This design was run with modified .lib files in place of the original ASAP7 PDK's. Gate delays, capacitances and power were changed (see the excerpt below), so these are not the results of the original ASAP7. The PDK's .lef, .gds and wire RC files are unchanged.

**config.mk**
```make
export PLATFORM = asap7
export DESIGN_NAME = serial_subtractor
export DESIGN_NICKNAME = d
export VERILOG_FILES = /design/src/rtl/serial_subtractor_pkg.sv /design/src/rtl/serial_subtractor_sub_slice.sv /design/src/rtl/serial_subtractor.sv
export SDC_FILE = /design/constraint.sdc
export NUM_CORES = 1
export LEC_CHECK = 0
export BUFFER_PORTS_ARGS = -buffer_cell BUFx3_ASAP7_75t_R
export CELL_PAD_IN_SITES_DETAIL_PLACEMENT = 1
export CELL_PAD_IN_SITES_GLOBAL_PLACEMENT = 1
export CORE_MARGIN = 1
export CORE_UTILIZATION = 46
export CORNER = TC
export DETAILED_ROUTE_END_ITERATION = 8
export HOLD_SLACK_MARGIN = 6.0
export PLACE_DENSITY = 0.83
export SYNTH_ARGS = -nofsm -noshare
export SYNTH_HDL_FRONTEND = slang
export SYNTH_SLANG_ARGS = --single-unit
export TC_NLDM_LIB_FILES = /design/modified/asap7sc7p5t_AO_RVT_TT_nldm_211120.lib /design/modified/asap7sc7p5t_INVBUF_RVT_TT_nldm_220122.lib /design/modified/asap7sc7p5t_OA_RVT_TT_nldm_211120.lib /design/modified/asap7sc7p5t_SIMPLE_RVT_TT_nldm_211120.lib /design/modified/asap7sc7p5t_SEQ_RVT_TT_nldm_220123.lib
```
**constraint.sdc**
```tcl
# times in ps, capacitances in fF
create_clock -name clk -period 1531 [get_ports clk]
set_input_delay 76.55 -clock clk [delete_from_list [all_inputs] [get_ports clk]]
set_output_delay 76.55 -clock clk [all_outputs]
set_load 0.5 [all_outputs]
```
**src/rtl/serial_subtractor_pkg.sv**
```systemverilog
// Shared types and elaboration helpers for the digit-serial subtractor.
package serial_subtractor_pkg;

  typedef enum logic [1:0] {
    ST_IDLE = 2'd0,
    ST_RUN  = 2'd1,
    ST_DONE = 2'd2
  } state_t;

  function automatic bit params_ok(input int width, input int digit);
    return (digit >= 1) && (digit <= width) && ((width % digit) == 0);
  endfunction

  // Step counter needs at least one bit even when a single step suffices.
  function automatic int cnt_width(input int nstep);
    int w;
    w = $clog2(nstep);
    return (w < 1) ? 1 : w;
  endfunction

endpackage

```
**src/rtl/serial_subtractor_sub_slice.sv**
```systemverilog
// DIGIT-wide ripple-borrow subtract slice: d = x - y - bin.
module sub_slice #(
  parameter int DIGIT = 4
) (
  input  logic [DIGIT-1:0] x,
  input  logic [DIGIT-1:0] y,
  input  logic             bin,
  output logic [DIGIT-1:0] d,
  output logic             bout
);

  logic [DIGIT:0] br;

  always_comb begin
    br    = '0;
    d     = '0;
    br[0] = bin;
    for (int i = 0; i < DIGIT; i++) begin
      d[i]    = x[i] ^ y[i] ^ br[i];
      br[i+1] = (~x[i] & (y[i] ^ br[i])) | (y[i] & br[i]);
    end
  end

  assign bout = br[DIGIT];

endmodule

```
**src/rtl/serial_subtractor.sv**
```systemverilog
// Digit-serial a - b - borrow_in: one DIGIT slice reused NSTEP times, LSB digit first.
// Handshake: start is accepted on any edge where busy=0 (IDLE or DONE); done pulses one cycle when results update.
module serial_subtractor
  import serial_subtractor_pkg::*;
#(
  parameter int WIDTH = 16,
  parameter int DIGIT = 4
) (
  input  logic             clk,
  input  logic             rst,
  input  logic             start,
  input  logic [WIDTH-1:0] a,
  input  logic [WIDTH-1:0] b,
  input  logic             borrow_in,
  output logic             busy,
  output logic             done,
  output logic [WIDTH-1:0] diff,
  output logic             borrow_out,
  output logic             zero,
  output logic             ovf,
  output logic [1:0]       state_dbg
);

  localparam int NSTEP = WIDTH / DIGIT;
  localparam int CW    = cnt_width(NSTEP);
  localparam logic [CW-1:0] LAST = CW'(NSTEP - 1);

  generate
    if (!params_ok(WIDTH, DIGIT)) begin : g_bad_params
      $error("serial_subtractor: DIGIT must divide WIDTH");
    end
  endgenerate

  state_t           state_q, state_n;
  logic [WIDTH-1:0] a_q, b_q, wdiff_q, res;
  logic             wborrow_q;
  logic [CW-1:0]    cnt_q;
  logic [DIGIT-1:0] x, y, d;
  logic             bout, accept, last;
  int unsigned      base;

  assign last = (cnt_q == LAST);

  // Select the current digit of each operand and splice its result into the working diff.
  always_comb begin
    base = int'(cnt_q) * DIGIT;
    x    = a_q[base +: DIGIT];
    y    = b_q[base +: DIGIT];
    res  = wdiff_q;
    res[base +: DIGIT] = d;
  end

  sub_slice #(.DIGIT(DIGIT)) u_slice (
    .x    (x),
    .y    (y),
    .bin  (wborrow_q),
    .d    (d),
    .bout (bout)
  );

  always_ff @(posedge clk) begin
    if (rst) state_q <= ST_IDLE;
    else     state_q <= state_n;
  end

  always_comb begin
    state_n = state_q;
    accept  = 1'b0;
    case (state_q)
      ST_IDLE, ST_DONE: begin
        if (start) begin
          accept  = 1'b1;
          state_n = ST_RUN;
        end else begin
          state_n = ST_IDLE;
        end
      end
      ST_RUN:  if (last) state_n = ST_DONE;
      default: state_n = ST_IDLE;
    endcase
  end

  assign busy      = (state_q == ST_RUN);
  assign done      = (state_q == ST_DONE);
  assign state_dbg = state_q;

  always_ff @(posedge clk) begin
    if (rst) begin
      a_q        <= '0;
      b_q        <= '0;
      wdiff_q    <= '0;
      wborrow_q  <= 1'b0;
      cnt_q      <= '0;
      diff       <= '0;
      borrow_out <= 1'b0;
      zero       <= 1'b0;
      ovf        <= 1'b0;
    end else if (accept) begin
      a_q       <= a;
      b_q       <= b;
      wdiff_q   <= '0;
      wborrow_q <= borrow_in;
      cnt_q     <= '0;
    end else if (state_q == ST_RUN) begin
      wdiff_q   <= res;
      wborrow_q <= bout;
      cnt_q     <= cnt_q + 1'b1;
      if (last) begin
        diff       <= res;
        borrow_out <= bout;
        zero       <= (res == '0);
        ovf        <= (a_q[WIDTH-1] ^ b_q[WIDTH-1]) & (res[WIDTH-1] ^ a_q[WIDTH-1]);
      end
    end
  end

endmodule

```
**asap7_excerpts/config.mk**
```make
# Some lines of asap7/config.mk
# A value set with ?= is a default, which the design's own settings replace.
export DONT_USE_CELLS          = *x1p*_ASAP7* *xp*_ASAP7*
export DONT_USE_CELLS          += SDF* ICG*
export PLACE_DENSITY ?= 0.60
export MIN_ROUTING_LAYER       ?= M2
export MIN_CLK_ROUTING_LAYER   ?= M4
export MAX_ROUTING_LAYER       ?= M7
```
**asap7_excerpts/tech.lef**
```lef
# Some lines of asap7/lef/asap7_tech_1x_201209.lef
LAYER M1
  TYPE ROUTING ;
  DIRECTION VERTICAL ;
  PITCH 0.036 ;
  WIDTH 0.018 ;
END M1
LAYER M2
  TYPE ROUTING ;
  DIRECTION HORIZONTAL ;
  WIDTH 0.018 ;
  PITCH 0.045 0.036 ;
END M2
LAYER M3
  TYPE ROUTING ;
  DIRECTION VERTICAL ;
  PITCH 0.036 ;
  WIDTH 0.018 ;
END M3
LAYER M4
  TYPE ROUTING ;
  DIRECTION HORIZONTAL ;
  PITCH 0.048 ;
  WIDTH 0.024 ;
END M4
LAYER M5
  TYPE ROUTING ;
  DIRECTION VERTICAL ;
  PITCH 0.048 ;
  WIDTH 0.024 ;
END M5
LAYER M6
  TYPE ROUTING ;
  DIRECTION HORIZONTAL ;
  PITCH 0.064 ;
  WIDTH 0.032 ;
END M6
LAYER M7
  TYPE ROUTING ;
  DIRECTION VERTICAL ;
  PITCH 0.064 ;
  WIDTH 0.032 ;
  TYPE ROUTING ;
  DIRECTION VERTICAL ;
END M7
# Some lines of asap7/lef/asap7sc7p5t_28_R_1x_220121a.lef
SITE asap7sc7p5t
  CLASS CORE ;
  SIZE 0.054 BY 0.270 ;
END asap7sc7p5t
```
**asap7_excerpts/setRC.tcl**
```tcl
# Some lines of asap7/setRC.tcl
# kohm/um and fF/um, for estimates until the routed wires are extracted.
set_layer_rc -layer M2 -resistance 4.62311E-02 -capacitance 1.84542E-01
set_layer_rc -layer M3 -resistance 3.63251E-02 -capacitance 1.53955E-01
set_layer_rc -layer M4 -resistance 2.03083E-02 -capacitance 1.89434E-01
set_layer_rc -layer M5 -resistance 1.93005E-02 -capacitance 1.71593E-01
set_layer_rc -layer M6 -resistance 1.18619E-02 -capacitance 1.76146E-01
set_layer_rc -layer M7 -resistance 1.25311E-02 -capacitance 1.47030E-01
set_wire_rc -signal -resistance 3.23151E-02 -capacitance 1.73323E-01
set_wire_rc -clock -resistance 5.13971E-02 -capacitance 1.44549E-01
```
**asap7_excerpts/modified/cells.lib**
```liberty
/* modified .lib (not the original values) */
/* An excerpt, not the whole library; the values are the modified ones that the flow read. It holds,
   for a selection of cell families, the type with the most instances after synthesis of run 1. Some
   cells of the worst setup path after layout of run 1 are included. Delay tables are given for some
   arcs of that path, cut to the rows and columns near its slews and loads. Where several tables fit
   an arc's edges, the slowest sets its delay; tables that set no delay on this path are left out.
   The other tables are samples, cut to their first index points. All files have the units and
   conditions of the first. Everything else is left out. */
/* /design/modified/asap7sc7p5t_AO_RVT_TT_nldm_211120.lib (modified) */
library (asap7sc7p5t_AO_RVT_TT_nldm_211120) {
  delay_model : table_lookup;
  capacitive_load_unit (1,ff);
  leakage_power_unit : "1pW";
  time_unit : "1ps";
  voltage_unit : "1V";
  input_threshold_pct_fall : 50;
  input_threshold_pct_rise : 50;
  nom_voltage : 0.7;
  output_threshold_pct_fall : 50;
  output_threshold_pct_rise : 50;
  slew_lower_threshold_pct_fall : 10;
  slew_lower_threshold_pct_rise : 10;
  slew_upper_threshold_pct_fall : 90;
  slew_upper_threshold_pct_rise : 90;
  lu_table_template (delay_template_7x7_x1) {
    variable_1 : input_net_transition;
    variable_2 : total_output_net_capacitance;
  }
  cell (AO21x1_ASAP7_75t_R) {
    area : 0.08748;
    leakage_power () {
      value : 107.986;
    }
    pin (Y) {
      direction : output;
      function : "(A1 * A2) + (B)";
    }
    pin (A1) {
      direction : input;
      capacitance : 0.600507;
      rise_capacitance : 0.600507;
      fall_capacitance : 0.591277;
    }
    pin (A2) {
      direction : input;
      capacitance : 0.615622;
      rise_capacitance : 0.615622;
      fall_capacitance : 0.615179;
    }
    pin (B) {
      direction : input;
      capacitance : 0.616396;
      rise_capacitance : 0.609671;
      fall_capacitance : 0.616396;
    }
  }
  cell (AO21x2_ASAP7_75t_R) {
    area : 0.10206;
    pin (Y) {
      direction : output;
      function : "(A1 * A2) + (B)";
      timing () {
        related_pin : "A1";
        timing_sense : positive_unate;
        timing_type : combinational;
        cell_rise (delay_template_7x7_x1) {
          index_1 ("10, 20");
          index_2 ("1.44, 2.88, 5.76");
          values ( \
            "33.8596, 39.6319, 49.6725", \
            "37.3795, 43.1229, 53.1526" \
          );
        }
      }
    }
    pin (A1) {
      direction : input;
      capacitance : 0.600846;
      rise_capacitance : 0.600846;
      fall_capacitance : 0.592667;
    }
    pin (A2) {
      direction : input;
      capacitance : 0.617544;
      rise_capacitance : 0.617544;
      fall_capacitance : 0.61711;
    }
    pin (B) {
      direction : input;
      capacitance : 0.618242;
      rise_capacitance : 0.610422;
      fall_capacitance : 0.618242;
    }
  }
}
/* /design/modified/asap7sc7p5t_INVBUF_RVT_TT_nldm_220122.lib (modified) */
library (asap7sc7p5t_INVBUF_RVT_TT_nldm_211120) {
  lu_table_template (delay_template_7x7_x1) {
    variable_1 : input_net_transition;
    variable_2 : total_output_net_capacitance;
  }
  cell (BUFx2_ASAP7_75t_R) {
    area : 0.0729;
    leakage_power () {
      value : 98.2267;
    }
    pin (Y) {
      direction : output;
      function : "A";
      timing () {
        related_pin : "A";
        timing_sense : positive_unate;
        timing_type : combinational;
        cell_rise (delay_template_7x7_x1) {
          index_1 ("5, 10, 20");
          index_2 ("1.44, 2.88, 5.76");
          values ( \
            "16.9677, 20.2898, 26.2761", \
            "18.7488, 22.0011, 28.0971", \
            "21.9856, 25.2599, 31.2197" \
          );
        }
      }
    }
    pin (A) {
      direction : input;
      capacitance : 0.614421;
      rise_capacitance : 0.614421;
      fall_capacitance : 0.614364;
    }
  }
  cell (INVx1_ASAP7_75t_R) {
    area : 0.04374;
    leakage_power () {
      value : 27.1142;
    }
    pin (Y) {
      direction : output;
      function : "!A";
      timing () {
        related_pin : "A";
        timing_sense : negative_unate;
        timing_type : combinational;
        cell_fall (delay_template_7x7_x1) {
          index_1 ("20, 40");
          index_2 ("0.72, 1.44, 2.88");
          values ( \
            "12.7337, 16.8516, 23.1861", \
            "16.7189, 22.4565, 30.9748" \
          );
        }
      }
    }
    pin (A) {
      direction : input;
      capacitance : 0.750113;
      rise_capacitance : 0.750113;
      fall_capacitance : 0.749773;
    }
  }
}
/* /design/modified/asap7sc7p5t_OA_RVT_TT_nldm_211120.lib (modified) */
library (asap7sc7p5t_OA_RVT_TT_nldm_211120) {
  lu_table_template (delay_template_7x7_x1) {
    variable_1 : input_net_transition;
    variable_2 : total_output_net_capacitance;
  }
  power_lut_template (power_template_7x7_x1) {
    variable_1 : input_transition_time;
    variable_2 : total_output_net_capacitance;
  }
  cell (OA211x2_ASAP7_75t_R) {
    area : 0.11664;
    leakage_power () {
      value : 115.666;
    }
    pin (Y) {
      direction : output;
      function : "(A1 * B * C) + (A2 * B * C)";
      timing () {
        related_pin : "C";
        timing_sense : positive_unate;
        timing_type : combinational;
        when : "(A1 * !A2 * B)";
        cell_rise (delay_template_7x7_x1) {
          index_1 ("10, 20, 40, 80");
          index_2 ("1.44, 2.88");
          values ( \
            "33.109, 37.9686", \
            "35.2853, 40.1344", \
            "39.0782, 43.9457", \
            "45.0794, 50.0682" \
          );
        }
      }
      internal_power () {
        related_pin : "C";
        when : "(!A1 * A2 * B)";
        rise_power (power_template_7x7_x1) {
          index_1 ("5, 10, 20");
          index_2 ("1.44, 2.88");
          values ( \
            "0.153259, 0.158293", \
            "0.151654, 0.156801", \
            "0.15051, 0.155263" \
          );
        }
      }
    }
    pin (A1) {
      direction : input;
      capacitance : 0.473449;
      rise_capacitance : 0.468629;
      fall_capacitance : 0.473449;
    }
    pin (A2) {
      direction : input;
      capacitance : 0.501401;
      rise_capacitance : 0.501151;
      fall_capacitance : 0.501401;
    }
    pin (B) {
      direction : input;
      capacitance : 0.381998;
      rise_capacitance : 0.381998;
      fall_capacitance : 0.375923;
    }
    pin (C) {
      direction : input;
      capacitance : 0.39232;
      rise_capacitance : 0.39232;
      fall_capacitance : 0.38398;
    }
  }
}
/* /design/modified/asap7sc7p5t_SIMPLE_RVT_TT_nldm_211120.lib (modified) */
library (asap7sc7p5t_SIMPLE_RVT_TT_nldm_211120) {
  lu_table_template (delay_template_7x7_x1) {
    variable_1 : input_net_transition;
    variable_2 : total_output_net_capacitance;
  }
  power_lut_template (power_template_7x7_x1) {
    variable_1 : input_transition_time;
    variable_2 : total_output_net_capacitance;
  }
  cell (AND2x2_ASAP7_75t_R) {
    area : 0.08748;
    leakage_power () {
      value : 101.854;
    }
    pin (Y) {
      direction : output;
      function : "(A * B)";
    }
    pin (A) {
      direction : input;
      capacitance : 0.526825;
      rise_capacitance : 0.526825;
      fall_capacitance : 0.512412;
    }
    pin (B) {
      direction : input;
      capacitance : 0.573691;
      rise_capacitance : 0.573367;
      fall_capacitance : 0.573691;
    }
  }
  cell (AND4x1_ASAP7_75t_R) {
    area : 0.10206;
    pin (Y) {
      direction : output;
      function : "(A * B * C * D)";
      timing () {
        related_pin : "C";
        timing_sense : positive_unate;
        timing_type : combinational;
        cell_rise (delay_template_7x7_x1) {
          index_1 ("20, 40, 80, 160");
          index_2 ("0.72, 1.44");
          values ( \
            "51.7961, 58.5136", \
            "57.2103, 63.9908", \
            "65.4762, 72.4415", \
            "78.1503, 85.4556" \
          );
        }
      }
    }
    pin (A) {
      direction : input;
      capacitance : 0.648136;
      rise_capacitance : 0.646875;
      fall_capacitance : 0.648136;
    }
    pin (B) {
      direction : input;
      capacitance : 0.602248;
      rise_capacitance : 0.602248;
      fall_capacitance : 0.589874;
    }
    pin (C) {
      direction : input;
      capacitance : 0.598741;
      rise_capacitance : 0.598741;
      fall_capacitance : 0.584338;
    }
    pin (D) {
      direction : input;
      capacitance : 0.618879;
      rise_capacitance : 0.618879;
      fall_capacitance : 0.604734;
    }
  }
  cell (FAx1_ASAP7_75t_R) {
    area : 0.20412;
    leakage_power () {
      value : 216.433;
    }
    pin (CON) {
      direction : output;
      function : "(!A * !B) + (!A * !CI) + (!B * !CI)";
      timing () {
        related_pin : "CI";
        timing_sense : negative_unate;
        timing_type : combinational;
        when : "(!A * B)";
        cell_rise (delay_template_7x7_x1) {
          index_1 ("20, 40");
          index_2 ("1.44, 2.88");
          values ( \
            "25.7947, 35.954", \
            "31.6697, 41.8337" \
          );
        }
      }
    }
    pin (SN) {
      direction : output;
      function : "(A * B * !CI) + (A * !B * CI) + (!A * B * CI) + (!A * !B * !CI)";
    }
    pin (A) {
      direction : input;
      capacitance : 2.24716;
      rise_capacitance : 2.24265;
      fall_capacitance : 2.24716;
    }
    pin (B) {
      direction : input;
      capacitance : 2.45595;
      rise_capacitance : 2.45491;
      fall_capacitance : 2.45595;
    }
    pin (CI) {
      direction : input;
      capacitance : 1.83819;
      rise_capacitance : 1.83553;
      fall_capacitance : 1.83819;
    }
  }
  cell (NAND2x1_ASAP7_75t_R) {
    area : 0.08748;
    leakage_power () {
      value : 45.6178;
    }
    pin (Y) {
      direction : output;
      function : "(!A) + (!B)";
      timing () {
        related_pin : "A";
        timing_sense : negative_unate;
        timing_type : combinational;
        cell_rise (delay_template_7x7_x1) {
          index_1 ("5, 10, 20");
          index_2 ("0.72, 1.44, 2.88");
          values ( \
            "11.311, 14.542, 20.8439", \
            "13.1808, 16.5179, 22.7987", \
            "17.1683, 20.4424, 26.801" \
          );
        }
      }
      internal_power () {
        related_pin : "B";
        rise_power (power_template_7x7_x1) {
          index_1 ("5, 10, 20");
          index_2 ("0.72, 1.44");
          values ( \
            "0.197773, 0.20564", \
            "0.189992, 0.196156", \
            "0.182295, 0.186985" \
          );
        }
      }
    }
    pin (A) {
      direction : input;
      capacitance : 0.871361;
      rise_capacitance : 0.871361;
      fall_capacitance : 0.839494;
    }
    pin (B) {
      direction : input;
      capacitance : 0.871491;
      rise_capacitance : 0.870182;
      fall_capacitance : 0.871491;
    }
  }
  cell (NOR2x1_ASAP7_75t_R) {
    area : 0.08748;
    leakage_power () {
      value : 53.3408;
    }
    pin (Y) {
      direction : output;
      function : "(!A * !B)";
      timing () {
        related_pin : "A";
        timing_sense : negative_unate;
        timing_type : combinational;
        cell_rise (delay_template_7x7_x1) {
          index_1 ("5, 10, 20");
          index_2 ("0.72, 1.44");
          values ( \
            "13.3894, 17.437", \
            "15.5586, 19.6382", \
            "19.0027, 23.5422" \
          );
        }
      }
    }
    pin (A) {
      direction : input;
      capacitance : 0.841142;
      rise_capacitance : 0.809544;
      fall_capacitance : 0.841142;
    }
    pin (B) {
      direction : input;
      capacitance : 0.854431;
      rise_capacitance : 0.854431;
      fall_capacitance : 0.852356;
    }
  }
  cell (OR2x2_ASAP7_75t_R) {
    area : 0.08748;
    leakage_power () {
      value : 72.0893;
    }
    pin (Y) {
      direction : output;
      function : "(A) + (B)";
      timing () {
        related_pin : "A";
        timing_sense : positive_unate;
        timing_type : combinational;
        cell_rise (delay_template_7x7_x1) {
          index_1 ("5, 10, 20");
          index_2 ("1.44, 2.88");
          values ( \
            "29.9042, 35.357", \
            "32.7555, 38.2341", \
            "38.1981, 43.6059" \
          );
        }
      }
    }
    pin (A) {
      direction : input;
      capacitance : 0.597926;
      rise_capacitance : 0.58464;
      fall_capacitance : 0.597926;
    }
    pin (B) {
      direction : input;
      capacitance : 0.614502;
      rise_capacitance : 0.614502;
      fall_capacitance : 0.61308;
    }
  }
}
/* /design/modified/asap7sc7p5t_SEQ_RVT_TT_nldm_220123.lib (modified) */
library (asap7sc7p5t_SEQ_RVT_TT_nldm_220123) {
  lu_table_template (delay_template_7x7) {
    variable_1 : input_net_transition;
    variable_2 : total_output_net_capacitance;
  }
  power_lut_template (passive_power_template_7x1) {
    variable_1 : input_transition_time;
  }
  cell (DFFHQNx1_ASAP7_75t_R) {
    area : 0.2916;
    leakage_power () {
      value : 218.25;
    }
    pin (QN) {
      direction : output;
      function : "IQN";
      timing () {
        related_pin : "CLK";
        timing_sense : non_unate;
        timing_type : rising_edge;
        cell_rise (delay_template_7x7) {
          index_1 ("10, 20, 40");
          index_2 ("11.52, 23.04");
          values ( \
            "99.3521, 145.456", \
            "102.644, 148.753", \
            "108.116, 154.209" \
          );
        }
      }
    }
    pin (CLK) {
      direction : input;
      capacitance : 0.450999;
      rise_capacitance : 0.450744;
      fall_capacitance : 0.450999;
      internal_power () {
        when : "(!D * !QN)";
        fall_power (passive_power_template_7x1) {
          index_1 ("5, 10");
          values ( \
            "0.52793, 0.524773" \
          );
        }
      }
    }
    pin (D) {
      direction : input;
      capacitance : 0.530881;
      rise_capacitance : 0.530881;
      fall_capacitance : 0.527921;
    }
    ff (IQN,IQNN) {
      clocked_on : "CLK";
      next_state : "!D";
    }
  }
}
```
Results with the modified .lib:
### Word level (Yosys, flattened, before mapping)

Index checks and enable logic that the tools add are counted.

| word-level totals | value |
|---|---|
| register bits | 72 |

| operators by class | value |
|---|---|
| add/subtract/negate cells | 2 |
| eq/ne operators | 4 |
| shifts and indexed selects | 4 |
| mux-type cells | 8 |
| bitwise operators | 32 |
| reductions and logical operators | 6 |

Operator list:

| operator | number |
|---|---|
| $neg A4 Y34 | 1 |
| $shift A4 B34 Y16 const A | 1 |
| $shiftx A4 B34 Y16 | 1 |
| $shiftx A16 B5 Y4 | 2 |
| $bwmux W16 | 1 |
| $logic_not A16 Y1 | 1 |
| $xor A1 B1 Y1 | 14 |
| $and A1 B1 Y1 | 9 |
| $mux W1 | 5 |
| $not A1 Y1 | 5 |
| $eq A2 B2 Y1 const B | 2 |
| $or A1 B1 Y1 | 4 |
| $pmux W2 S2 | 1 |
| $reduce_or A2 Y1 | 2 |
| $reduce_and A3 Y1 | 1 |
| $add A2 B1 Y2 const B | 1 |
| $eq A2 B1 Y1 const B | 1 |
| $logic_not A2 Y1 | 1 |
| $mux W2 | 1 |
| $ne A2 B1 Y1 const B | 1 |
| $reduce_bool A2 Y1 | 1 |

### Depth between registers and ports, before layout

Gate-level depths: netlist of run 1.

| depth | value |
|---|---|
| word-level depth | 15 |
| gate-level depth with buffers | 17 |

### Modules after synthesis

From an unflattened synthesis of run 1, not the netlist that was laid out.

| unflattened totals | value |
|---|---|
| cells, all modules | 378 |
| area total of the unflattened synthesis | 49.105 sq um |

Modules (own cells, without submodules):

| module | times used | cells an instance | area an instance (sq um) | sequential area each (sq um) |
|---|---|---|---|---|
| serial_subtractor | 1 | 364 | 47.560 | 20.995 |
| sub_slice | 1 | 14 | 1.545 | 0.000 |

### Worst setup path after synthesis of run 1

Ideal clock, no wire load.

| path | value |
|---|---|
| path type | register to register |
| from | reg cnt_q[1] |
| to | reg zero |
| arrival time | 662.3 ps |
| data required time | 1,510.3 ps |
| setup slack | 847.9 ps |
| stages on the path, launching flop included | 18 |
| clock period less this slack | 683.1 ps |
| cells stage by stage | DFFHQNx1 -> BUFx12f -> INVx2 -> BUFx2 -> AO21x1 -> OR2x2 -> OA21x2 -> FAx1 -> INVx1 -> FAx1 -> FAx1 -> INVx1 -> FAx1 -> INVx1 -> AND4x1 -> AND3x1 -> OA211x2 -> AO21x2 |

| on the way | value |
|---|---|
| word-level cells in the longest chain between the ends | 14 |
| elaborated cells between the ends (all ways) | 32 |

RTL lines:

| item | RTL line | source |
|---|---|---|
| from (decl) | serial_subtractor.sv:37 | `logic [CW-1:0] cnt_q;` |
| from (signal assigned) | serial_subtractor.sv:107 | `cnt_q <= cnt_q + 1'b1;` |
| $shiftx A16 B5 Y4 (on tied branches) | serial_subtractor.sv:48, serial_subtractor.sv:47 |  |
| $xor A1 B1 Y1 / $not A1 Y1 (equally long branches) | serial_subtractor_sub_slice.sv:20 | `br[i+1] = (~x[i] & (y[i] ^ br[i])) \| (y[i] & br[i]);` |
| $and A1 B1 Y1 | serial_subtractor_sub_slice.sv:20 |  |
| $or A1 B1 Y1 | serial_subtractor_sub_slice.sv:20 |  |
| $xor A1 B1 Y1 | serial_subtractor_sub_slice.sv:20 |  |
| $and A1 B1 Y1 | serial_subtractor_sub_slice.sv:20 |  |
| $or A1 B1 Y1 | serial_subtractor_sub_slice.sv:20 |  |
| $xor A1 B1 Y1 | serial_subtractor_sub_slice.sv:20 |  |
| $and A1 B1 Y1 | serial_subtractor_sub_slice.sv:20 |  |
| $or A1 B1 Y1 | serial_subtractor_sub_slice.sv:20 |  |
| $xor A1 B1 Y1 | serial_subtractor_sub_slice.sv:19 | `d[i] = x[i] ^ y[i] ^ br[i];` |
| $shiftx A4 B34 Y16 | serial_subtractor.sv:50 | `res[base +: DIGIT] = d;` |
| $bwmux W16 | serial_subtractor.sv:50 |  |
| $logic_not A16 Y1 | serial_subtractor.sv:111 | `zero <= (res == '0);` |
| to (signal assigned) | serial_subtractor.sv:111 |  |
| to (decl) | serial_subtractor.sv:19 | `output logic zero,` |

Parallel ways exist; a longest one is shown, timed or not.
A chain may end at the register's enable or synchronous reset.

### Worst setup path in the final report of run 1

| path | value |
|---|---|
| from | reg cnt_q[0] |
| to | reg zero |

The elaborated chain is that of the path after synthesis.

### Cells and area after synthesis of run 1, for the excerpt's cell types

Cells by type:

| library cell | number | total area (sq um) |
|---|---|---|
| DFFHQNx1 | 71 | 20.704 |
| OA211x2 | 67 | 7.815 |
| NAND2x1 | 65 | 5.686 |
| INVx1 | 42 | 1.837 |
| BUFx2 | 21 | 1.531 |
| AND2x2 | 19 | 1.662 |
| AO21x1 | 17 | 1.487 |
| AND4x1 | 9 | 0.919 |
| NOR2x1 | 7 | 0.612 |
| OR2x2 | 7 | 0.612 |
| FAx1 | 4 | 0.816 |
| AO21x2 | 1 | 0.102 |
| other types (15) | 50 | 5.424 |
| all cells | 380 | 49.208 |

### Slew, load and delay along the final worst setup path of run 1

Extracted parasitics: loads include the wires, and delays are computed at the effective capacitance, not at the whole load.

| start of the path | value |
|---|---|
| path type | register to register |
| launch clock arrival | 65.4 ps |

Arc by arc:

| library cell | arc | edge in and out | input wire delay (ps) | input slew (ps) | fanout | output load (fF) | cell delay (ps) |
|---|---|---|---|---|---|---|---|
| DFFHQNx1 | CLK->QN | rise->rise | 0.0 | 35.1 | 20 | 16.54 | 124.7 |
| INVx2 | A->Y | rise->fall | 3.7 | 162.6 | 19 | 13.42 | 84.6 |
| OA211x2 | C->Y | fall->fall | 0.7 | 106.3 | 1 | 0.78 | 81.3 |
| AO21x1 | B->Y | fall->fall | 0.1 | 18.3 | 1 | 2.58 | 49.5 |
| FAx1 | B->CON | fall->rise | 0.2 | 38.9 | 1 | 0.79 | 28.1 |
| INVx1 | A->Y | rise->fall | 0.0 | 34.6 | 1 | 1.87 | 23.2 |
| FAx1 | CI->CON | fall->rise | 0.1 | 26.6 | 1 | 2.56 | 35.6 |
| FAx1 | B->CON | rise->fall | 0.2 | 57.4 | 1 | 0.83 | 27.1 |
| INVx1 | A->Y | fall->rise | 0.1 | 29.2 | 1 | 2.55 | 28.7 |
| FAx1 | B->SN | rise->fall | 0.3 | 36.9 | 6 | 5.06 | 111.7 |
| INVx1 | A->Y | fall->rise | 0.4 | 133.1 | 3 | 2.17 | 52.4 |
| AND4x1 | C->Y | rise->rise | 0.1 | 62.9 | 1 | 0.79 | 62.6 |
| AND3x1 | C->Y | rise->rise | 0.1 | 25.7 | 1 | 0.55 | 42.1 |
| OA211x2 | C->Y | rise->rise | 0.1 | 22.7 | 1 | 0.68 | 33.2 |
| AO21x2 | A1->Y | rise->rise | 0.0 | 12.8 | 1 | 0.73 | 32.0 |

| at the end point | value |
|---|---|
| arrival time | 888.4 ps |
| data required time | 1,583.8 ps |
| setup slack | 695.4 ps |

Results with the modified .lib:
==> results.sh, run 1 <==
export IMPL_outcome="completed"
export IMPL_post_cts_resize_count=0
export IMPL_dp_hpwl_um=682.3
export IMPL_critPathMaxFanout=20
export IMPL_hold_end="diff[15]$_SDFFE_PP0P_"
export IMPL_yosysTopAreaCellShare=0.4207
export IMPL_synth_simple_area_share=0.2403
export IMPL_grt_start_max_net_pins=68
export IMPL_worst_r2r_cell_count=14
export IMPL_die_height_um=12.34
export IMPL_cp_arrival_ps=888
export IMPL_intPower_uw=80.27
export IMPL_drv_cap=0
export IMPL_post_synth_top_count_cell="DFFHQNx1"
export IMPL_grt_total_usage=0.07907
export IMPL_maxUsedRoutingLayer="M5"
export IMPL_worst_setup_path_start_kind="flop"
export IMPL_h_tree_depth=3
export IMPL_r2r_end="zero$_SDFFE_PP0P_"
export IMPL_via_count=3359
export IMPL_grt_pass1_wl_um=1548
export IMPL_fin_crit_ps=835.6
export IMPL_dp_slack_ps=704.5
export IMPL_syn_area_per_cell_um2=0.1295
export IMPL_synth_comb_area_leader="simple AND/OR/NAND/NOR gates"
export IMPL_m2_length_um=346
export IMPL_max_slew_margin=0.3676
export IMPL_fmax_mhz=1197
export IMPL_clkPwrFrac=0.304
export IMPL_hold_buffers=0
export IMPL_yosys_top_cells_area="DFFHQNx1 42%, OA211x2 16%, NAND2x1 12%"
export IMPL_switchingPower_uw=34.79
export IMPL_path_cells="INVx2, OA211x2, AO21x1, FAx1, INVx1, FAx1, FAx1, INVx1, FAx1, INVx1, AND4x1, AND3x1, OA211x2, AO21x2"
export IMPL_setup_viol=0
export IMPL_synth_top_area_cell="DFFHQNx1"
export IMPL_start_util=0.4650
export IMPL_end_kind="flop"
export IMPL_path_clk_slew_ps=36
export IMPL_leakage_nw=40.76
export IMPL_rsz0062_at_grt="no"
export IMPL_hold_depth=2
export IMPL_cts_setup_buffers=0
export IMPL_viasPerCell=6.612
export IMPL_r2r_start="cnt_q[0]$_SDFFE_PP0P_"
export IMPL_wl_m4_um=70
export IMPL_critical_path_max_stage_delay_ps=125
export IMPL_synth_cell_types=27
export IMPL_ant_nets=0
export IMPL_fin_crit_sh=0.5458
export IMPL_power_frac_seq=0.484
export IMPL_drive_above_1_share=0.4421
export IMPL_r2r_slack_ps=695
export IMPL_synth_common_cells="71 x DFFHQNx1, 67 x OA211x2, 65 x NAND2x1"
export IMPL_synth_area_um2=49.21
export IMPL_core_um2=105.8
export IMPL_drc_errors=0
export IMPL_syn_nets=420
export IMPL_crit_top_cell="FAx1"
export IMPL_worstMarginPinSlew_ps=202.4
export IMPL_numCtsBuffers=9
export IMPL_worst_hold_slack_ps=22.28
export IMPL_ys_flop_type="DFFHQNx1"
export IMPL_antennaDiodeCount=0
export IMPL_cts_root_buf="BUFx2"
export IMPL_grt_overflow_total=0
export IMPL_globalplace_congestion=0.5427
export IMPL_clkSinkCount=71
export IMPL_p_sw_frac=0.3023
export IMPL_drt_wl_total_um=941
export IMPL_path_class="flop to flop"
export IMPL_yosys_warnings=1
export IMPL_required_ps=1584
export IMPL_p_comb_frac=0.212
export IMPL_portBuffers=58
export IMPL_p_per_area_nw_per_um2=2037
export IMPL_wl_m3_um=490
export IMPL_worst_hold_path_type="input port to flop"
export IMPL_dieArea_um2=152.3
export IMPL_wl_per_cell_um=1.852
export IMPL_clock_latency_ps=66
export IMPL_first_pass_iters=4
export IMPL_slew_viol_final=0
export IMPL_dieWidth_um=12.34
export IMPL_cts_tree="done"
export IMPL_postSynthCellCount=380
export IMPL_ir_drop_v=0.0005748
export IMPL_hp_start="rst"
export IMPL_num_nets_final=467
export IMPL_synth_compound_area_share=0.2353
export IMPL_rows=38
export IMPL_fin_ws_ps=695.4
export IMPL_hold_viol=0
export IMPL_ios=59
export IMPL_setup_tns_ps=0
export IMPL_synthToLayoutAreaGrowth_pct=14.84
export IMPL_clockBufferDepth=2
export IMPL_crit_path_top_delay_cell="DFFHQNx1"
export IMPL_skew_ps=6.451
export IMPL_drt_iter0_drc=119
export IMPL_yosysSeqAreaShare=0.4207
export IMPL_yosys_area_share_adder=0.01659
export IMPL_synth_seq_cells=71
export IMPL_grt_pass1_vias=3425
export IMPL_async_flop_share=0
export IMPL_synth_xor_area_share=0
-- per-layer routing --
metal,vias to the layer above,GRT usage
M4,42,0.03175
M3,140,0.1662
M5,0,0.02709
M7,-,0
M6,0,0
M1,1372,-
M2,1805,0.1604
-- flip-flops by register name, summed over array words and instances (netlist names) --
signal      count
a_q            16
b_q            16
borrow_out      1
cnt_q           2
diff           16
ovf             1
state_dbg       2
wborrow_q       1
wdiff_q        15
zero            1
-- stage by stage --
step | util | cell area, um^2 | total power [mW] | instances
2_1_floorplan | - | 49.21 | 0.07798 | 380
3_3_place_gp | 0.5158 | 54.59 | 0.08188 | 492
3_5_place_dp | 0.5158 | 54.59 | 0.08231 | 492
4_1_cts | 0.5340 | 56.51 | 0.1156 | 508
5_1_grt | 0.5340 | 56.51 | 0.1187 | 508
6_report | 0.5340 | 56.51 | 0.1151 | 508
-- worst max-delay path, delay by kind of cell, from the launching register on --
family,cells,cell delay [ps]
adders and majority gates,4,203
AOI/OAI and AO/OA,4,196
buffers and inverters,4,189
DFF,1,125
and+or+nand+nor,2,105
-- cell families (layout without fill, tap and decap cells) --
logic type / count (synthesis) / count (layout)
AO/OA/AOI/OAI: 103 / 103
adder cells (fa/ha/maj): 4 / 4
buffers and inverters: 71 / 123
flip-flops: 71 / 71
AND/OR/NAND/NOR: 131 / 131
-- worst max path at each step --
stage                               start                 to  slack, ps  depth (start not counted)
finish              cnt_q[0]$_SDFFE_PP0P_  zero$_SDFFE_PP0P_        695                         14
global route        cnt_q[0]$_SDFFE_PP0P_  zero$_SDFFE_PP0P_        671                         14
floorplan           cnt_q[1]$_SDFFE_PP0P_  zero$_SDFFE_PP0P_        848                         17
global placement    cnt_q[0]$_SDFFE_PP0P_  zero$_SDFFE_PP0P_        732                         14
CTS                 cnt_q[0]$_SDFFE_PP0P_  zero$_SDFFE_PP0P_        702                         14
detailed placement  cnt_q[0]$_SDFFE_PP0P_  zero$_SDFFE_PP0P_        705                         14
-- layout make-up --
cell class,count,area [um^2]
fillers,769,49.31
multi-input cells,238,24.22
flip-flops and latches,71,20.70
repair buffers,61,5.336
well taps,76,2.216
inverters,46,2.114
clock buffers,15,1.852
clock inverters,1,0.07290
-- power groups by stage --
| stage | registers (mW) | logic (mW) | clock network, mW |
|---|---|---|---|
| floorplan | 0.0573 | 0.0207 | 0 |
| finish | 0.0557 | 0.0244 | 0.0350 |
| global placement | 0.0580 | 0.0239 | 0 |
| global route | 0.0559 | 0.0256 | 0.0372 |
| CTS | 0.0558 | 0.0244 | 0.0354 |
| detailed placement | 0.0580 | 0.0243 | 0 |
-- cells in the final DEF (no fill, tap or decap), drive strengths merged --
| cell type | count |
|---|---|
| AND2 | 19 |
| NOR2 | 8 |
| DFFHQN | 71 |
| FA | 4 |
| OR3 | 7 |
| BUF | 76 |
| AND4 | 9 |
| OA211 | 67 |
| OA21 | 11 |
| AO211 | 2 |
| INV | 47 |
| OAI21 | 4 |
| AND3 | 15 |
| AO21 | 18 |
| AO32 | 1 |
| OR2 | 7 |
| NAND2 | 66 |
No activity file was read; power rests on OpenSTA's default activity.
==> run 2: changes to the inputs <==
Settings changed: CORE_UTILIZATION 46 to 41, PLACE_DENSITY 0.83 to 0.78.
Clock period 1531 ps to 685 ps, I/O delays scaled along.
Results with the modified .lib:
==> results.sh, run 2 (synthesized netlist as in run 1, its figures left out) <==
export IMPL_cts_root_buf="BUFx4"
export IMPL_portBuffers=58
export IMPL_crit_start="cnt_q[1]$_SDFFE_PP0P_"
export IMPL_fin_crit_sh=0.9161
export IMPL_rsz0062_at_grt="no"
export IMPL_post_cts_resize_count=0
export IMPL_ir_drop_v=0.001677
export IMPL_dp_hpwl_um=715.7
export IMPL_p_per_area_nw_per_um2=4326
export IMPL_ios=59
export IMPL_h_tree_depth=3
export IMPL_clockBufferDepth=2
export IMPL_hold_viol=0
export IMPL_cts_tree="done"
export IMPL_layout_commonest_cell="DFFHQNx1"
export IMPL_drt_wl_total_um=997
export IMPL_fin_crit_ps=627.5
export IMPL_fin_ws_ps=57.49
export IMPL_numCtsBuffers=9
export IMPL_leakage_nw=42.96
export IMPL_required_ps=736
export IMPL_grt_start_max_net_pins=68
export IMPL_critPathMaxFanout=16
export IMPL_drc_errors=0
export IMPL_cp_arrival_ps=678
export IMPL_drive_above_1_share=0.4905
export IMPL_synthToLayoutAreaGrowth_pct=21.07
export IMPL_worstMarginPinSlew_ps=192.6
export IMPL_core_um2=117.8
export IMPL_reg_top3="a_q x16, b_q x16, diff x16"
export IMPL_first_pass_iters=4
export IMPL_dieWidth_um=12.96
export IMPL_critical_path_max_stage_delay_ps=70
export IMPL_antennaDiodeCount=0
export IMPL_setup_tns_ps=0
export IMPL_dieArea_um2=167.8
export IMPL_m2_length_um=383
export IMPL_drt_iter0_drc=72
export IMPL_wl_m3_um=504
export IMPL_final_cells=553
export IMPL_end_kind="flop"
export IMPL_grt_pass1_wl_um=1630
export IMPL_fmax_mhz=1594
export IMPL_clkSinkCount=71
export IMPL_cts_setup_buffers=0
export IMPL_start_util=0.4177
export IMPL_crit_path_top_delay_cell="DFFHQNx1"
export IMPL_skew_ps=5.230
export IMPL_path_class="flop to flop"
export IMPL_worst_setup_path_start_kind="flop"
export IMPL_grt_overflow_total=0
export IMPL_worst_hold_path_type="input port to flop"
export IMPL_wl_per_cell_um=1.803
export IMPL_wl_m4_um=68
export IMPL_finalPower_uw=257.7
export IMPL_drv_cap=0
export IMPL_globalplace_congestion=0.5177
export IMPL_slew_viol_final=0
export IMPL_max_slew_margin=0.3981
export IMPL_hp_start="rst"
export IMPL_rows=40
export IMPL_final_cell_mix="71 x DFFHQNx1, 68 x BUFx3, 67 x OA211x2"
export IMPL_r2r_start="cnt_q[1]$_SDFFE_PP0P_"
export IMPL_clock_latency_ps=64
export IMPL_viasPerCell=6.306
export IMPL_via_count=3487
export IMPL_setup_viol=0
export IMPL_ant_nets=0
export IMPL_grt_total_usage=0.07619
export IMPL_path_cells="BUFx3, OR2x2, OAI21x1, AO21x1, FAx1, INVx1, FAx1, FAx1, INVx1, FAx1, INVx1, AND4x1, AND3x1, OA211x2, AO21x2"
export IMPL_die_height_um=12.96
export IMPL_dp_slack_ps=55.33
export IMPL_num_nets_final=508
export IMPL_post_place_cells=503
export IMPL_path_clk_slew_ps=21
export IMPL_grt_pass1_vias=3519
export IMPL_crit_top_cell="FAx1"
export IMPL_outcome="completed"
==> run 2: changes by cell type in the layout (fill, tap and decap cells not counted) <==
cell    change
BUFx24      -1
BUFx2      +27
BUFx4       +9
BUFx8       +1
BUFx3       +7
BUFx6f      -2
==> run 2: metrics by stage <==
step,util,area [um^2],hold slack (ps)
after global routing,0.5057,59.57,17.24
after detailed placement,0.4696,55.32,56.47
after global placement,0.4696,55.32,55.99
after floorplan,-,49.21,34.40
after CTS,0.5057,59.57,18.04
final,0.5057,59.57,20.47
==> run 2: what timing repair did <==
item,4_1_cts,5_1_grt
endpoints found under the hold margin,35,0
hold buffers,34,0
setup endpoints to repair,0,0
==> run 2: path summary, 6_finish.rpt <==
kind / end / slack (ps) / cells past startpoint
max: zero$_SDFFE_PP0P_ / 57 / 15
min: diff[15]$_SDFFE_PP0P_ / 20 / 4
min reg2reg: diff[15]$_SDFFE_PP0P_ / 80 / 2
max reg2reg: zero$_SDFFE_PP0P_ / 57 / 15
==> run 2: layout make-up <==
| class | count | area (um^2) |
|---|---|---|
| clock buffers | 15 | 1.706 |
| well taps | 80 | 2.333 |
| multi-input cells | 238 | 24.22 |
| flip-flops and latches | 71 | 20.70 |
| repair buffers | 102 | 8.427 |
| fillers | 820 | 58.23 |
| inverters | 46 | 2.114 |
| clock inverters | 1 | 0.07290 |
==> run 2: worst max-delay path, delay by kind of cell (launching register included) <==
kind	cells	cell delay [ps]
AOI/OAI and AO/OA	4	124
adders and majority gates	4	148
buffers and inverters	4	126
DFF	1	70
and+or+nand+nor	3	145
==> run 2: layer usage <==
metal / share of wire / global-route usage / vias up
M1: - / - / 1455
M2: 0.38 / 0.1582 / 1856
M3: 0.51 / 0.1557 / 134
M4: 0.068 / 0.02584 / 42
M5: 0.042 / 0.03287 / 0
M6: 0 / 0 / 0
M7: 0 / 0 / -
==> run 2: report_power, final <==
part | total [mW] | switching, mW | internal (mW)
Combinational | 0.0606 | 0.0309 | 0.0297
Clock | 0.0727 | 0.0410 | 0.0317
Sequential | 0.124 | 0.00515 | 0.119
==> run 3: changes to the inputs <==
Settings changed: ABC_AREA set to 1, PLACE_DENSITY 0.78 to 0.77.
Results with the modified .lib:
==> results.sh, run 3 <==
export IMPL_cp_arrival_ps=720
export IMPL_path_class="flop to flop"
export IMPL_yosys_area_share_adder=0.01551
export IMPL_hp_start="borrow_in"
export IMPL_skew_ps=4.410
export IMPL_cts_root_buf="BUFx4"
export IMPL_worst_setup_path_start_kind="flop"
export IMPL_viasPerCell=6.422
export IMPL_setup_viol=0
export IMPL_synth_compound_area_share=0.2382
export IMPL_fmax_mhz=1515
export IMPL_crit_start="cnt_q[1]$_SDFFE_PP0P_"
export IMPL_setup_tns_ps=0
export IMPL_synth_area_um2=52.65
export IMPL_start_util=0.4214
export IMPL_synth_top_area_cell="DFFHQNx1"
export IMPL_worst_hold_slack_ps=17.35
export IMPL_grt_pass1_wl_um=1801
export IMPL_fin_crit_sh=0.9637
export IMPL_syn_nets=441
export IMPL_clockBufferDepth=2
export IMPL_clock_latency_ps=64
export IMPL_core_um2=124.9
export IMPL_post_synth_top_count_cell="NAND2x1"
export IMPL_portBuffers=58
export IMPL_wl_per_cell_um=1.953
export IMPL_num_nets_final=527
export IMPL_path_clk_slew_ps=23
export IMPL_end_kind="flop"
export IMPL_ant_nets=0
export IMPL_h_tree_depth=3
export IMPL_grt_pass1_vias=3735
export IMPL_maxUsedRoutingLayer="M5"
export IMPL_worst_hold_path_type="input port to flop"
export IMPL_drt_iter0_drc=84
export IMPL_grt_total_usage=0.07996
export IMPL_worstMarginPinSlew_ps=224.0
export IMPL_postSynthCellCount=401
export IMPL_ys_flop_type="DFFHQNx1"
export IMPL_synth_cell_types=27
export IMPL_rsz0062_at_grt="no"
export IMPL_numCtsBuffers=9
export IMPL_first_pass_iters=4
export IMPL_rows=41
export IMPL_drt_wl_total_um=1121
export IMPL_p_per_area_nw_per_um2=4229
export IMPL_final_cell_mix="81 x NAND2x1, 70 x DFFHQNx1, 66 x BUFx3"
export IMPL_slew_viol_final=0
export IMPL_synthToLayoutAreaGrowth_pct=17.95
export IMPL_fin_crit_ps=660.2
export IMPL_leakage_nw=42.53
export IMPL_synth_seq_cells=72
export IMPL_r2r_start="cnt_q[1]$_SDFFE_PP0P_"
export IMPL_max_slew_margin=0.2999
export IMPL_yosys_warnings=1
export IMPL_wl_m4_um=63
export IMPL_yosys_top_cells_area="DFFHQNx1 40%, NAND2x1 13%, OA211x2 12%"
export IMPL_critical_path_max_stage_delay_ps=80
export IMPL_synth_common_cells="81 x NAND2x1, 72 x DFFHQNx1, 56 x OA211x2"
export IMPL_synth_comb_area_leader="simple AND/OR/NAND/NOR gates"
export IMPL_yosysTopAreaCellShare=0.3988
export IMPL_outcome="completed"
export IMPL_wl_m3_um=569
export IMPL_via_count=3686
export IMPL_m2_length_um=446
export IMPL_yosysSeqAreaShare=0.3988
export IMPL_ir_drop_v=0.001813
export IMPL_cts_tree="done"
export IMPL_finalPower_uw=262.6
export IMPL_grt_start_max_net_pins=68
export IMPL_path_cells="INVx4, NAND2x2, NOR2x1, OR4x1, FAx1, INVx1, FAx1, FAx1, INVx1, FAx1, INVx1, NAND3x1, NAND2x1, NAND2x1, NOR2x1, NAND2x1, OAI21x1, NAND2x1, INVx2"
export IMPL_ios=59
export IMPL_critPathMaxFanout=11
export IMPL_synth_xor_area_share=0
export IMPL_nFillCells=862
export IMPL_clkSinkCount=72
export IMPL_synth_simple_area_share=0.2393
export IMPL_async_flop_share=0
export IMPL_hold_viol=0
export IMPL_globalplace_congestion=0.5572
export IMPL_layout_commonest_cell="NAND2x1"
export IMPL_drive_above_1_share=0.4065
export IMPL_crit_path_top_delay_cell="DFFHQNx2"
export IMPL_dieArea_um2=177.7
export IMPL_syn_area_per_cell_um2=0.1313
export IMPL_dieWidth_um=13.33
export IMPL_required_ps=744
export IMPL_drc_errors=0
export IMPL_die_height_um=13.33
export IMPL_antennaDiodeCount=0
export IMPL_grt_overflow_total=0
export IMPL_drv_cap=0
export IMPL_dp_hpwl_um=769.3
[run 3: cell count changes after synthesis, moves of 7 or more]
cell,delta
AND3x1,-13
BUFx2,-7
INVx1,+8
AO21x1,+11
AND4x1,-9
NOR2x1,+13
NAND2x1,+16
NAND3x1,+12
OA211x2,-11
OAI21x1,+14
AND2x2,-19
OR2x2,-7
[run 3: final timing paths]
check,to,slack (ps),depth (start not counted)
max,zero$_SDFFE_PP0P_,25,19
min,wborrow_q$_SDFFE_PP0P_,17,4
min reg2reg,diff[9]$_SDFFE_PP0P_,87,2
max reg2reg,zero$_SDFFE_PP0P_,25,19
[run 3: power by group]
group / switching [mW] / total, mW / internal [mW] / leakage, nW
registers: 0.00563 / 0.127 / 0.122 / 15.4
clock network: 0.0447 / 0.0733 / 0.0286 / 1.41
logic: 0.0372 / 0.0620 / 0.0248 / 25.8
[run 3: cell families after synthesis]
logic type | Yosys count
simple gates | 128
flops | 72
fa+ha+maj | 4
compound gates | 114
buf+inv | 83
[run 3: critical path, delay by kind of cell, from the launching register on]
| family | cells | cell delay [ps] |
|---|---|---|
| and+or+nand+nor | 9 | 263 |
| adders and majority gates | 4 | 152 |
| buffers and inverters | 5 | 140 |
| DFF | 1 | 80 |
| AOI/OAI and AO/OA | 1 | 14 |
[run 3: final cells by class]
cell class	count	area (um^2)	share of cell area
clock buffer	13	1.458	0.02348
timing repair buffer	101	8.325	0.1341
inverter	57	2.726	0.04391
clock inverter	3	0.2187	0.003522
sequential	72	21.02	0.3386
tap	82	2.391	0.03851
multi-input combinational	246	25.95	0.4179
[run 3: repair_timing]
item	CTS	global route
setup buffers	0	1
gates resized for setup	0	2
endpoints found under the setup margin	0	2
hold endpoints to repair	34	0
hold buffers	35	0
[run 3: per-stage QoR]
| stage | cell area [um^2] | worst slack, ps | std cells | utilization |
|---|---|---|---|---|
| 2_1_floorplan | 52.65 | 47.22 | 401 | - |
| 3_3_place_gp | 57.75 | 25.82 | 522 | 0.4622 |
| 3_5_place_dp | 57.75 | 6.150 | 522 | 0.4622 |
| 4_1_cts | 61.98 | 6.459 | 573 | 0.4961 |
| 5_1_grt | 62.10 | 0.2790 | 574 | 0.4970 |
| 6_report | 62.10 | 24.83 | 574 | 0.4970 |
[run 3: routing by layer]
layer / up-vias / GRT usage
M1: 1485 / -
M2: 2021 / 0.1667
M3: 131 / 0.1664
M4: 49 / 0.02439
M5: 0 / 0.03316
M6: 0 / 0
M7: - / 0
